## config.mk

```make
export PLATFORM = asap7
export DESIGN_NAME = muldiv_ctrl
export DESIGN_NICKNAME = d
export VERILOG_FILES = /design/src/rtl/cpu_defs.sv /design/src/rtl/muldiv_ctrl.sv
export SDC_FILE = /design/constraint.sdc
export NUM_CORES = 1
export LEC_CHECK = 0
export BUFFER_PORTS_ARGS = -buffer_cell BUFx2_ASAP7_75t_R
export CORE_ASPECT_RATIO = 1.2
export CORE_MARGIN = 2.5
export CORE_UTILIZATION = 46
export CORNER = TC
export DETAILED_ROUTE_END_ITERATION = 8
export GPL_TIMING_DRIVEN = 0
export PLACE_DENSITY = 0.85
export SLEW_MARGIN = 20
export SYNTH_ARGS = -nofsm -noshare
export SYNTH_HDL_FRONTEND = slang
export SYNTH_SLANG_ARGS = --single-unit
export TNS_END_PERCENT = 1
```

## constraint.sdc

```tcl
# times in ps, capacitances in fF
create_clock -name clk -period 400 [get_ports clk]
set_input_delay 60 -clock clk [delete_from_list [all_inputs] [get_ports clk]]
set_output_delay 60 -clock clk [all_outputs]
set_load 2 [all_outputs]
```

## src/rtl/cpu_defs.sv

```systemverilog
// Shared CPU definitions: mul/div operation encoding used by Execute.
`timescale 1ns/1ps

package cpu_defs;

  // One 2-bit code serves both units: MUL uses LO/HI/HIU, DIV uses Q/R/QU/RU.
  typedef enum logic [1:0] {
    MdLoQ   = 2'd0,
    MdHiR   = 2'd1,
    MdHiuQu = 2'd2,
    MdRu    = 2'd3
  } md_op_t;

  localparam logic [31:0] DivZeroQuot = 32'hFFFF_FFFF;

  function automatic logic md_is_signed(input md_op_t op);
    return ~op[1];
  endfunction

  function automatic logic md_mul_hi(input md_op_t op);
    return op != MdLoQ;
  endfunction

  function automatic logic md_div_rem(input md_op_t op);
    return op[0];
  endfunction

endpackage

```

## src/rtl/muldiv_ctrl.sv

```systemverilog
// Execute-stage sequencer for the pipelined multiplier and the iterative divider:
// launches one unit, stalls execute until the result is captured, holds it for Memory1.
`timescale 1ns/1ps

module muldiv_ctrl
  import cpu_defs::*;
#(
  parameter int unsigned MUL_LAT = 2
) (
  input  logic        clk,
  input  logic        rst,
  input  logic        req_valid,
  input  logic        req_is_div,
  input  md_op_t      req_op,
  input  logic [31:0] req_a,
  input  logic [31:0] req_b,
  input  logic        flush,
  input  logic        next_rdy,
  output logic        mul_start,
  output logic        mul_signed,
  input  logic [63:0] mul_prod,
  output logic        div_start,
  output logic        div_signed,
  input  logic        div_done,
  input  logic [31:0] div_q,
  input  logic [31:0] div_r,
  output logic        unit_cancel,
  output logic        eu_stall,
  output logic        res_valid,
  output logic [31:0] res
);

  localparam int unsigned CntW = (MUL_LAT > 1) ? $clog2(MUL_LAT) : 1;

  typedef enum logic [1:0] {StIdle, StMulWait, StDivWait, StDone} state_e;

  state_e          r_state, w_state_nxt;
  logic [CntW-1:0] r_cnt, w_cnt_nxt;
  md_op_t          r_op, w_op_nxt, w_op;
  logic [31:0]     r_res, w_res_nxt;
  logic            r_res_valid, w_res_valid_nxt;
  logic            w_launch;

  always_ff @(posedge clk or posedge rst) begin
    if (rst) begin
      r_state     <= StIdle;
      r_cnt       <= '0;
      r_op        <= MdLoQ;
      r_res       <= '0;
      r_res_valid <= 1'b0;
    end else begin
      r_state     <= w_state_nxt;
      r_cnt       <= w_cnt_nxt;
      r_op        <= w_op_nxt;
      r_res       <= w_res_nxt;
      r_res_valid <= w_res_valid_nxt;
    end
  end

  always_comb begin
    w_state_nxt     = r_state;
    w_cnt_nxt       = r_cnt;
    w_op_nxt        = r_op;
    w_res_nxt       = r_res;
    w_res_valid_nxt = r_res_valid;
    unique case (r_state)
      StIdle: begin
        if (req_valid && !flush) begin
          w_op_nxt = req_op;
          if (!req_is_div) begin
            w_cnt_nxt   = CntW'(MUL_LAT - 1);
            w_state_nxt = StMulWait;
          end else if (req_b == '0) begin
            // Divide-by-zero never reaches the divider; the result is architecturally fixed.
            w_res_nxt       = md_div_rem(req_op) ? req_a : DivZeroQuot;
            w_res_valid_nxt = 1'b1;
            w_state_nxt     = StDone;
          end else begin
            w_state_nxt = StDivWait;
          end
        end
      end
      StMulWait: begin
        if (flush) begin
          w_cnt_nxt   = '0;
          w_state_nxt = StIdle;
        end else if (r_cnt == '0) begin
          w_res_nxt       = md_mul_hi(r_op) ? mul_prod[63:32] : mul_prod[31:0];
          w_res_valid_nxt = 1'b1;
          w_state_nxt     = StDone;
        end else begin
          w_cnt_nxt = r_cnt - CntW'(1);
        end
      end
      StDivWait: begin
        if (flush) begin
          w_state_nxt = StIdle;
        end else if (div_done) begin
          w_res_nxt       = md_div_rem(r_op) ? div_r : div_q;
          w_res_valid_nxt = 1'b1;
          w_state_nxt     = StDone;
        end
      end
      StDone: begin
        if (flush || next_rdy) begin
          w_res_valid_nxt = 1'b0;
          w_state_nxt     = StIdle;
        end
      end
      default: begin
        w_res_valid_nxt = 1'b0;
        w_state_nxt     = StIdle;
      end
    endcase
  end

  always_comb begin
    // In IDLE the op is not latched yet, so signedness follows the request for the launch pulse.
    w_op        = (r_state == StIdle) ? req_op : r_op;
    w_launch    = !rst && (r_state == StIdle) && req_valid && !flush;
    mul_start   = w_launch && !req_is_div;
    div_start   = w_launch && req_is_div && (req_b != '0);
    mul_signed  = md_is_signed(w_op);
    div_signed  = md_is_signed(w_op);
    unit_cancel = !rst && flush && (r_state != StIdle);
    eu_stall    = !rst && req_valid && !flush && (r_state != StDone);
  end

  assign res       = r_res;
  assign res_valid = r_res_valid;

endmodule
```

# After elaboration in Yosys (flattened, before gate mapping)
# Cells that the tools add are included.
# Widths: inputs -> output; s select.
dict set report totals {
  reg_bits 38
  in_bits 201
  output_inout_bits 39
  wordCells 85
}
dict set report op_classes {
  n_addsub 1
  eq_ne 15
  mux 35
  bitwise 1
  reduce_logical 28
}
# op count
set op_table {}
lappend op_table {{$mux 32} 10}
lappend op_table {{$pmux 32 s3} 1}
lappend op_table {{$logic_not 32->1} 1}
lappend op_table {{$reduce_bool 32->1} 1}
lappend op_table {{$ne 2x2->1 const B} 10}
lappend op_table {{$mux 2} 8}
lappend op_table {{$reduce_and 8->1} 2}
lappend op_table {{$mux 1} 13}
lappend op_table {{$logic_and 1x1->1} 12}
lappend op_table {{$pmux 2 s4} 1}
lappend op_table {{$ne 3x3->1 const B} 2}
lappend op_table {{$reduce_bool 2->1} 3}
lappend op_table {{$eq 2x2->1 const B} 2}
lappend op_table {{$pmux 1 s4} 1}
lappend op_table {{$reduce_and 4->1} 1}
lappend op_table {{$logic_not 1->1} 3}
lappend op_table {{$reduce_and 3->1} 1}
lappend op_table {{$reduce_bool 3->1} 1}
lappend op_table {{$eq 2x1->1 const B} 1}
lappend op_table {{$logic_not 2->1} 1}
lappend op_table {{$pmux 1 s2} 1}
lappend op_table {{$reduce_and 2->1} 1}
lappend op_table {{$logic_or 1x1->1} 1}
lappend op_table {{$not 1->1} 1}
lappend op_table {{$sub 1x1->1 const B} 1}

# Logic depth before layout (Yosys ltp)
# Gate-level depths: netlist (run 1).
dict set report depth {
  depth_word 6
  depth_mapped 8
}

# Worst setup path after synthesis (run 1)
# Ideal clock, no wire load.
dict set report synth_timing {
  path_type {input-to-output}
  startpoint {in rst}
  endpoint {out div_start}
  arrival_ps 244.6
  slack_ps 95.4
  cell_stages 2
  path_buffers 0
  cell_sequence {INVx1 -> AND4x1}
}
dict set report synth_via {
  elab_chain_len 6
}
# element line
set synth_lines {}
lappend synth_lines {{start, declared} muldiv_ctrl.sv:11} ;# input logic rst,
lappend synth_lines {{$logic_not 1->1} muldiv_ctrl.sv:120} ;# w_launch = !rst && (r_state == StIdle) && req_valid && !flush;
lappend synth_lines {{$logic_and 1x1->1 (3 in a row)} muldiv_ctrl.sv:120}
lappend synth_lines {{$logic_and 1x1->1 (2 in a row)} muldiv_ctrl.sv:122} ;# div_start = w_launch && req_is_div && (req_b != '0);
lappend synth_lines {{end, declared} muldiv_ctrl.sv:22} ;# output logic div_start,
# No other way between the ends.

# Worst setup path in the final report (run 1)
dict set report layout_timing {
  startpoint {reg r_state[0]}
  endpoint {out mul_signed}
}
dict set report layout_via {
  elab_chain_len 3
}
# element line
set layout_lines {}
lappend layout_lines {{start, declared} muldiv_ctrl.sv:37} ;# state_e r_state, w_state_nxt;
lappend layout_lines {{start signal, assigned} muldiv_ctrl.sv:46} ;# r_state <= StIdle;
lappend layout_lines {{start signal, assigned} muldiv_ctrl.sv:52} ;# r_state <= w_state_nxt;
lappend layout_lines {{$logic_not 2->1} muldiv_ctrl.sv:119} ;# w_op = (r_state == StIdle) ? req_op : r_op;
lappend layout_lines {{$mux 2} muldiv_ctrl.sv:119}
lappend layout_lines {{$not 1->1} cpu_defs.sv:17} ;# return ~op[1];
lappend layout_lines {{end, declared} muldiv_ctrl.sv:20} ;# output logic mul_signed,
# No other way between the ends.

==> results of run 1 <==
==> state kept, by name, summed over array words and instances (netlist names) <==
name,flops
r_cnt,1
r_op,2
r_state,2
res,32
res_valid,1
==> synthesized netlist by cell type (6+ instances only) <==
cell,count
AO221x1,32
BUFx2,35
BUFx6f,6
DFFASRHQNx1,38
OR4x1,6
OA21x2,40
AO21x1,68
INVx1,74
OR2x2,32
AND3x1,35
NAND2x1,36
OA211x2,33
==> logic make-up (layout without fill, tap and decap cells) <==
logic type / count (synthesis) / count (layout)
AOI/OAI and AO/OA: 176 / 176
DFF: 38 / 38
and+or+nand+nor: 127 / 127
other: 1 / 38
buffers and inverters: 115 / 362
==> path summary, 6_finish.rpt <==
path                                    endpoint  slack, ps
setup / recovery                      mul_signed         63
hold / removal                 r_cnt$_DFFE_PP0P_         23
setup reg to reg             res[23]$_DFFE_PP0P_         66
hold reg to reg                r_cnt$_DFFE_PP0P_         58
max in group asynchronous    res[29]$_DFFE_PP0P_        304
min in group clk           res_valid$_DFFE_PP0P_         30
==> worst reg2reg max path, stage by stage (launching register included) <==
cell	delay, ps
DFFASRHQNx1	82
INVx1	40
AO21x1	31
OA21x2	27
OA211x2	50
NAND2x2	31
BUFx6f	27
OA21x2	28
==> metrics by stage <==
stage	std cells	setup WS, ps	hold WS, ps	util (%)	instance area [µm²]
2_1_floorplan	494	95.4	56.0	-	53.1
3_3_place_gp	816	18.2	58.5	66.9	72.9
3_5_place_dp	817	62.6	58.7	67.2	73.2
4_1_cts	825	63.3	23.3	68.1	74.2
5_1_grt	825	48.9	22.2	68.1	74.2
6_report	825	63.1	22.8	68.1	74.2
==> report_power, final <==
group	internal (mW)	total [mW]	switching, mW
registers	0.199	0.218	0.0191
clock network	0.0426	0.0819	0.0393
logic	0.405	0.796	0.390
total	0.646	1.10	0.449
==> routing by layer <==
| metal | GRT usage, % | routed length, µm | up-vias |
|---|---|---|---|
| M7 | 0 | 0 | - |
| M6 | 0 | 0 | 2 |
| M5 | 9.02 | 313 | 4 |
| M4 | 6.51 | 342 | 188 |
| M3 | 16.6 | 812 | 500 |
| M2 | 16.0 | 544 | 2709 |
| M1 | - | - | 2121 |
==> cell type report <==
class / instances / area, µm²
repair buffers: 239 / 17.6
fillers: 633 / 34.8
flip-flops and latches: 38 / 14.4
multi-input cells: 303 / 30.4
tie cells: 38 / 1.66
plain buffers: 41 / 3.43
inverters: 74 / 3.25
clock buffers: 7 / 0.889
clock inverters: 1 / 0.0875
well taps: 84 / 2.45
==> run_results.csv, run 1 <==
group,metric,value,unit
outcome,outcome,"completed",
sta,fmax,2970,MHz
die,die_height,16.6,µm
setup_path,crit_chain,"NAND2x1, NOR2x1, AO21x1, BUFx2, BUFx2",
synthesis,ys_seq_elements,38,
power,p_per_area,14800,mW/mm²
setup_path,crit_buf_inv,2,
clock_tree,cts_setup_buffers,0,
synthesis,yosys.area.top_type,"DFFASRHQNx1",
setup_path,worst_r2r_startpoint,"r_state[0]$_DFFE_PP0P_",
synthesis,synth_xor_area_share,0,%
sta,rsz0062_at_grt,"false",
synthesis,synth_cell_types,21,
synthesis,netlist_area,51.5,µm²
sta,hold_viol,0,
synthesis,yosysTopAreaCellShare,28.0,%
global_route,grt_start_max_net_pins,22,
die,dieArea,243,µm²
setup_path,path_delay_family,"flip-flops",
route,dr.pass1.iters,4,
power,power.leakage,56.3,nW
clock_tree,clk_pin_slew_worst_paths,25,ps
synthesis,syn_inst,457,
die,core,109,µm²
synthesis,synth_compound_area_share,36.7,%
route,vias,5524,
setup_path,ff2ff_path_depth,7,
cells_and_area,layout_common_cells,"BUFx2, INVx1, AO21x1",
sta,setup_tns,0,ps
route,drtIter0Drc,130,
clock_tree,cts-buffers-inserted,5,
clock_tree,cts.sinks,38,
die,io_pins,240,
sta,period_share,84.2,%
setup_path,startpoint_type,"register",
place,gp_congestion,0.587,
synthesis,synth-simple-area-share,22.4,%
synthesis,seq_area_frac_synth,28.0,%
setup_path,crit_type,"register to output pin",
synthesis,synth-adder-area-share,0,%
setup_path,cp_data_arrival_time,277,ps
route,totalWireLength,2.01,mm
run,cap_violations,0,
setup_path,slowest_delay,84,ps
die,die_w,14.7,µm
setup_path,worstPathRequired,340,ps
sta,slew_headroom,69.7,%
sta,post-route-min-period,337,ps
setup_path,path_depth,5,
clock_tree,cts_tree,"done",
route,drc_errors,0,
setup_path,worstPathMaxFanout,8,
global_route,grt_pass1_vias,5604,
route,postRouteAntennaNets,0,
min_path,hp-class,"input pin to asynchronous set/reset pin",
global_route,grt_pass1_wl,2.93,mm
cells_and_area,area_growth,44.0,%
clock_tree,post_cts_resized,0,
sta,fin_skew,4.42,ps
place,port-buffer-count,238,
die,initial_core_util,47.3,%
cells_and_area,final_layout_size_suffix_gt1_share,53.7,%
power,vdd_drop_max,5580,µV
setup_path,crit_path_start,"r_state[0]$_DFFE_PP0P_",
cells_and_area,diodes,0,
global_route,grt.total_usage,9.61,%
route,vias_per_cell,6.70,
setup_path,slowest_stage,"DFFASRHQNx1",
clock_tree,clk_latency,57,ps
clock_tree,root_buffer,"BUFx4",
cells_and_area,fin_nets,941,
synthesis,synthArstFlopShare,100,%
die,row_count,42,
synthesis,syn_avg_cell_area,0.113,µm²
clock_tree,hold_buffers,0,
route,routedWlPerCell,2.44,µm
clock_tree,ctsLongestPathBuffers,2,
clock_tree,htreeDepth,2,
cells_and_area,layout_commonest_cell,"BUFx2",
global_route,gr-total-overflow,0,
setup_path,cpMostUsedCell,"BUFx2",
sta,finalSetupViolations,0,
sta,slew_viol_final,0,
setup_path,critPathCaptureType,"output pin",
synthesis,synth_comb_area_leader,"compound AO/OA/AOI/OAI gates",
sta,worst_pin_slew,97.1,ps
synthesis,netlist_top_cells_area,"DFFASRHQNx1, AO21x1, AO221x1",
synthesis,ys_warn_count,1,
place,hpwl,1.74,mm
synthesis,synthFlopType,"DFFASRHQNx1",
power,power,1.10,mW
Power figures use the tool's default switching activity.
==> run 2: changes to the inputs <==
Settings changed: CORE_UTILIZATION 46 to 42, PLACE_DENSITY 0.85 to 0.82.
Clock period 400 ps to 270 ps, I/O delays scaled along.
==> run 2 against run 1 <==
The run now ends with setup timing unresolved; clock skew fell by 0.21 ps; cell count rose by 1.9%; hold slack got worse by 15 ps; via count rose by 2.3%; clock-buffer cell count did not move; register-to-register slack got worse by 99 ps; worst setup slack got worse by 96 ps; combinational power rose by 58%; first-iteration DRC count rose by 7.7%; sequential power rose by 48%; final area rose by 2.5%.
==> run_results.csv, run 2 (same netlist as run 1, synthesis figures left out) <==
group,metric,value,unit
outcome,outcome,"complete, but fails checks",
outcome,violations,"setup timing",
sta,worst_pin_slew,113,ps
sta,hold_viol,0,
die,io_pins,240,
cells_and_area,fillCellCount,690,
cells_and_area,multi_input_area,30.6,µm²
die,initial_core_util,43.2,%
global_route,grt_pass1_vias,5503,
clock_tree,ctsLongestPathBuffers,2,
clock_tree,cts-buffers-inserted,5,
sta,slew_viol_final,0,
sta,whs,8.04,ps
place,hpwl,1.76,mm
sta,fin_skew,4.22,ps
clock_tree,root_buffer,"BUFx4",
setup_path,worst_r2r_startpoint,"r_state[0]$_DFFE_PP0P_",
clock_tree,clk_pin_slew_worst_paths,24,ps
cells_and_area,layout_commonest_cell,"BUFx2",
clock_tree,htreeDepth,2,
power,vdd_drop_max,7940,µV
clock_tree,hold_buffers,0,
place,port-buffer-count,238,
cells_and_area,layout_common_cells,"BUFx2, INVx1, AO21x1",
route,drtIter0Drc,140,
setup_path,cp_data_arrival_time,342,ps
route,routedWlPerCell,2.50,µm
cells_and_area,final_layout_size_suffix_gt1_share,54.8,%
cells_and_area,diodes,0,
setup_path,r2r_setup_slack,-33,ps
setup_path,reg2reg_to,"res[21]$_DFFE_PP0P_",
route,totalWireLength,2.11,mm
setup_path,critPathCaptureType,"register",
die,row_count,44,
route,vias,5651,
cells_and_area,area_growth,47.5,%
die,core,119,µm²
setup_path,worstPathRequired,310,ps
place,gp_congestion,0.577,
route,postRouteAntennaNets,0,
sta,post-route-min-period,303,ps
setup_path,ff2ff_path_depth,7,
cells_and_area,largest_reg_flops,32,
setup_path,worstPathMaxFanout,7,
die,dieArea,259,µm²
sta,rsz0062_at_grt,"true",
cells_and_area,final-seq-area,14.4,µm²
global_route,grt.total_usage,9.37,%
min_path,hp-class,"input pin to asynchronous set/reset pin",
clock_tree,clk_latency,57,ps
setup_path,startpoint_type,"register",
cells_and_area,fin_nets,953,
route,drc_errors,0,
die,die_w,15.1,µm
power,p_per_area,22500,mW/mm²
place,place_ws,-46.1,ps
sta,finalSetupViolations,40,
global_route,grt_pass1_wl,3.04,mm
power,power.leakage,59.2,nW
sta,period_share,112,%
route,dr.pass1.iters,4,
sta,setup_ws,-32.8,ps
clock_tree,cts_tree,"done",
route,vias_per_cell,6.72,
clock_tree,cts.sinks,38,
die,die_height,17.1,µm
global_route,grt_start_max_net_pins,25,
global_route,gr-total-overflow,0,
sta,fmax,3300,MHz
sta,slew_headroom,64.6,%
setup_path,crit_type,"register to register",
run,cap_violations,0,
-- run 2: cell types whose count changed in the layout (fill, tap and decap cells not counted), sizes merged --
cell   delta
NAND2     +1
BUF      +11
-- run 2: worst max-delay path by stage --
stage / cells after the start / start / slack, ps / to
detailed placement: 8 / req_b[5] / -46 / res[22]$_DFFE_PP0P_
global route: 7 / r_state[0]$_DFFE_PP0P_ / -42 / res[13]$_DFFE_PP0P_
CTS: 7 / r_state[0]$_DFFE_PP0P_ / -29 / res[23]$_DFFE_PP0P_
floorplan: 7 / r_state[0]$_DFFE_PP0P_ / -14 / res[14]$_DFFE_PP0P_
global placement: 4 / rst / -73 / div_start
finish: 7 / r_state[0]$_DFFE_PP0P_ / -33 / res[21]$_DFFE_PP0P_
-- run 2: layout make-up --
class                      count  area share, %
inverter                      74           4.32
buffer                        41           4.62
tie                           38           2.19
timing repair buffer         250           25.0
clock buffer                   7           1.21
clock inverter                 1         0.0959
sequential                    38           18.9
multi-input combinational    304           40.3
tap                           88           3.38
-- run 2: repair_timing --
action,CTS,global route
gates cloned,4,0
setup buffers,8,0
pin swaps,27,4
setup endpoints to repair,38,40
resized for setup,19,1
-- run 2: metrics by stage --
stage          TNS [ps]  power [mW]  util [%]  instance area (µm²)  instances
2_1_floorplan      -426        1.25         -                 53.2        494
3_3_place_gp      -1569        1.50      61.2                 73.1        820
3_5_place_dp      -1448        1.51      61.4                 73.3        821
4_1_cts            -953        1.71      63.7                 76.0        841
5_1_grt           -1418        1.77      63.7                 76.0        841
6_report          -1084        1.71      63.7                 76.0        841
-- run 2: report_power, final --
part	total (mW)	internal, mW	switching (mW)	leakage, nW
sequential	0.322	0.294	0.0278	7.17
clock	0.124	0.0659	0.0580	1.29
combinational	1.26	0.654	0.610	50.7
total	1.71	1.01	0.696	59.2
-- run 2: per-layer routing --
| metal | GRT usage, % | vias up | wire length (µm) |
|---|---|---|---|
| M7 | 0 | - | 0 |
| M6 | 0 | 8 | 0 |
| M5 | 8.66 | 8 | 328 |
| M4 | 5.96 | 218 | 303 |
| M3 | 16.6 | 480 | 874 |
| M2 | 15.4 | 2791 | 598 |
| M1 | - | 2146 | - |
-- run 2: critical path, cell delays in order, from the launching register on --
cell         delay [ps]
DFFASRHQNx1          74
INVx2                22
OR3x1                33
OA21x2               19
OA211x2              51
NAND2x2              35
BUFx6f               27
OA21x2               21
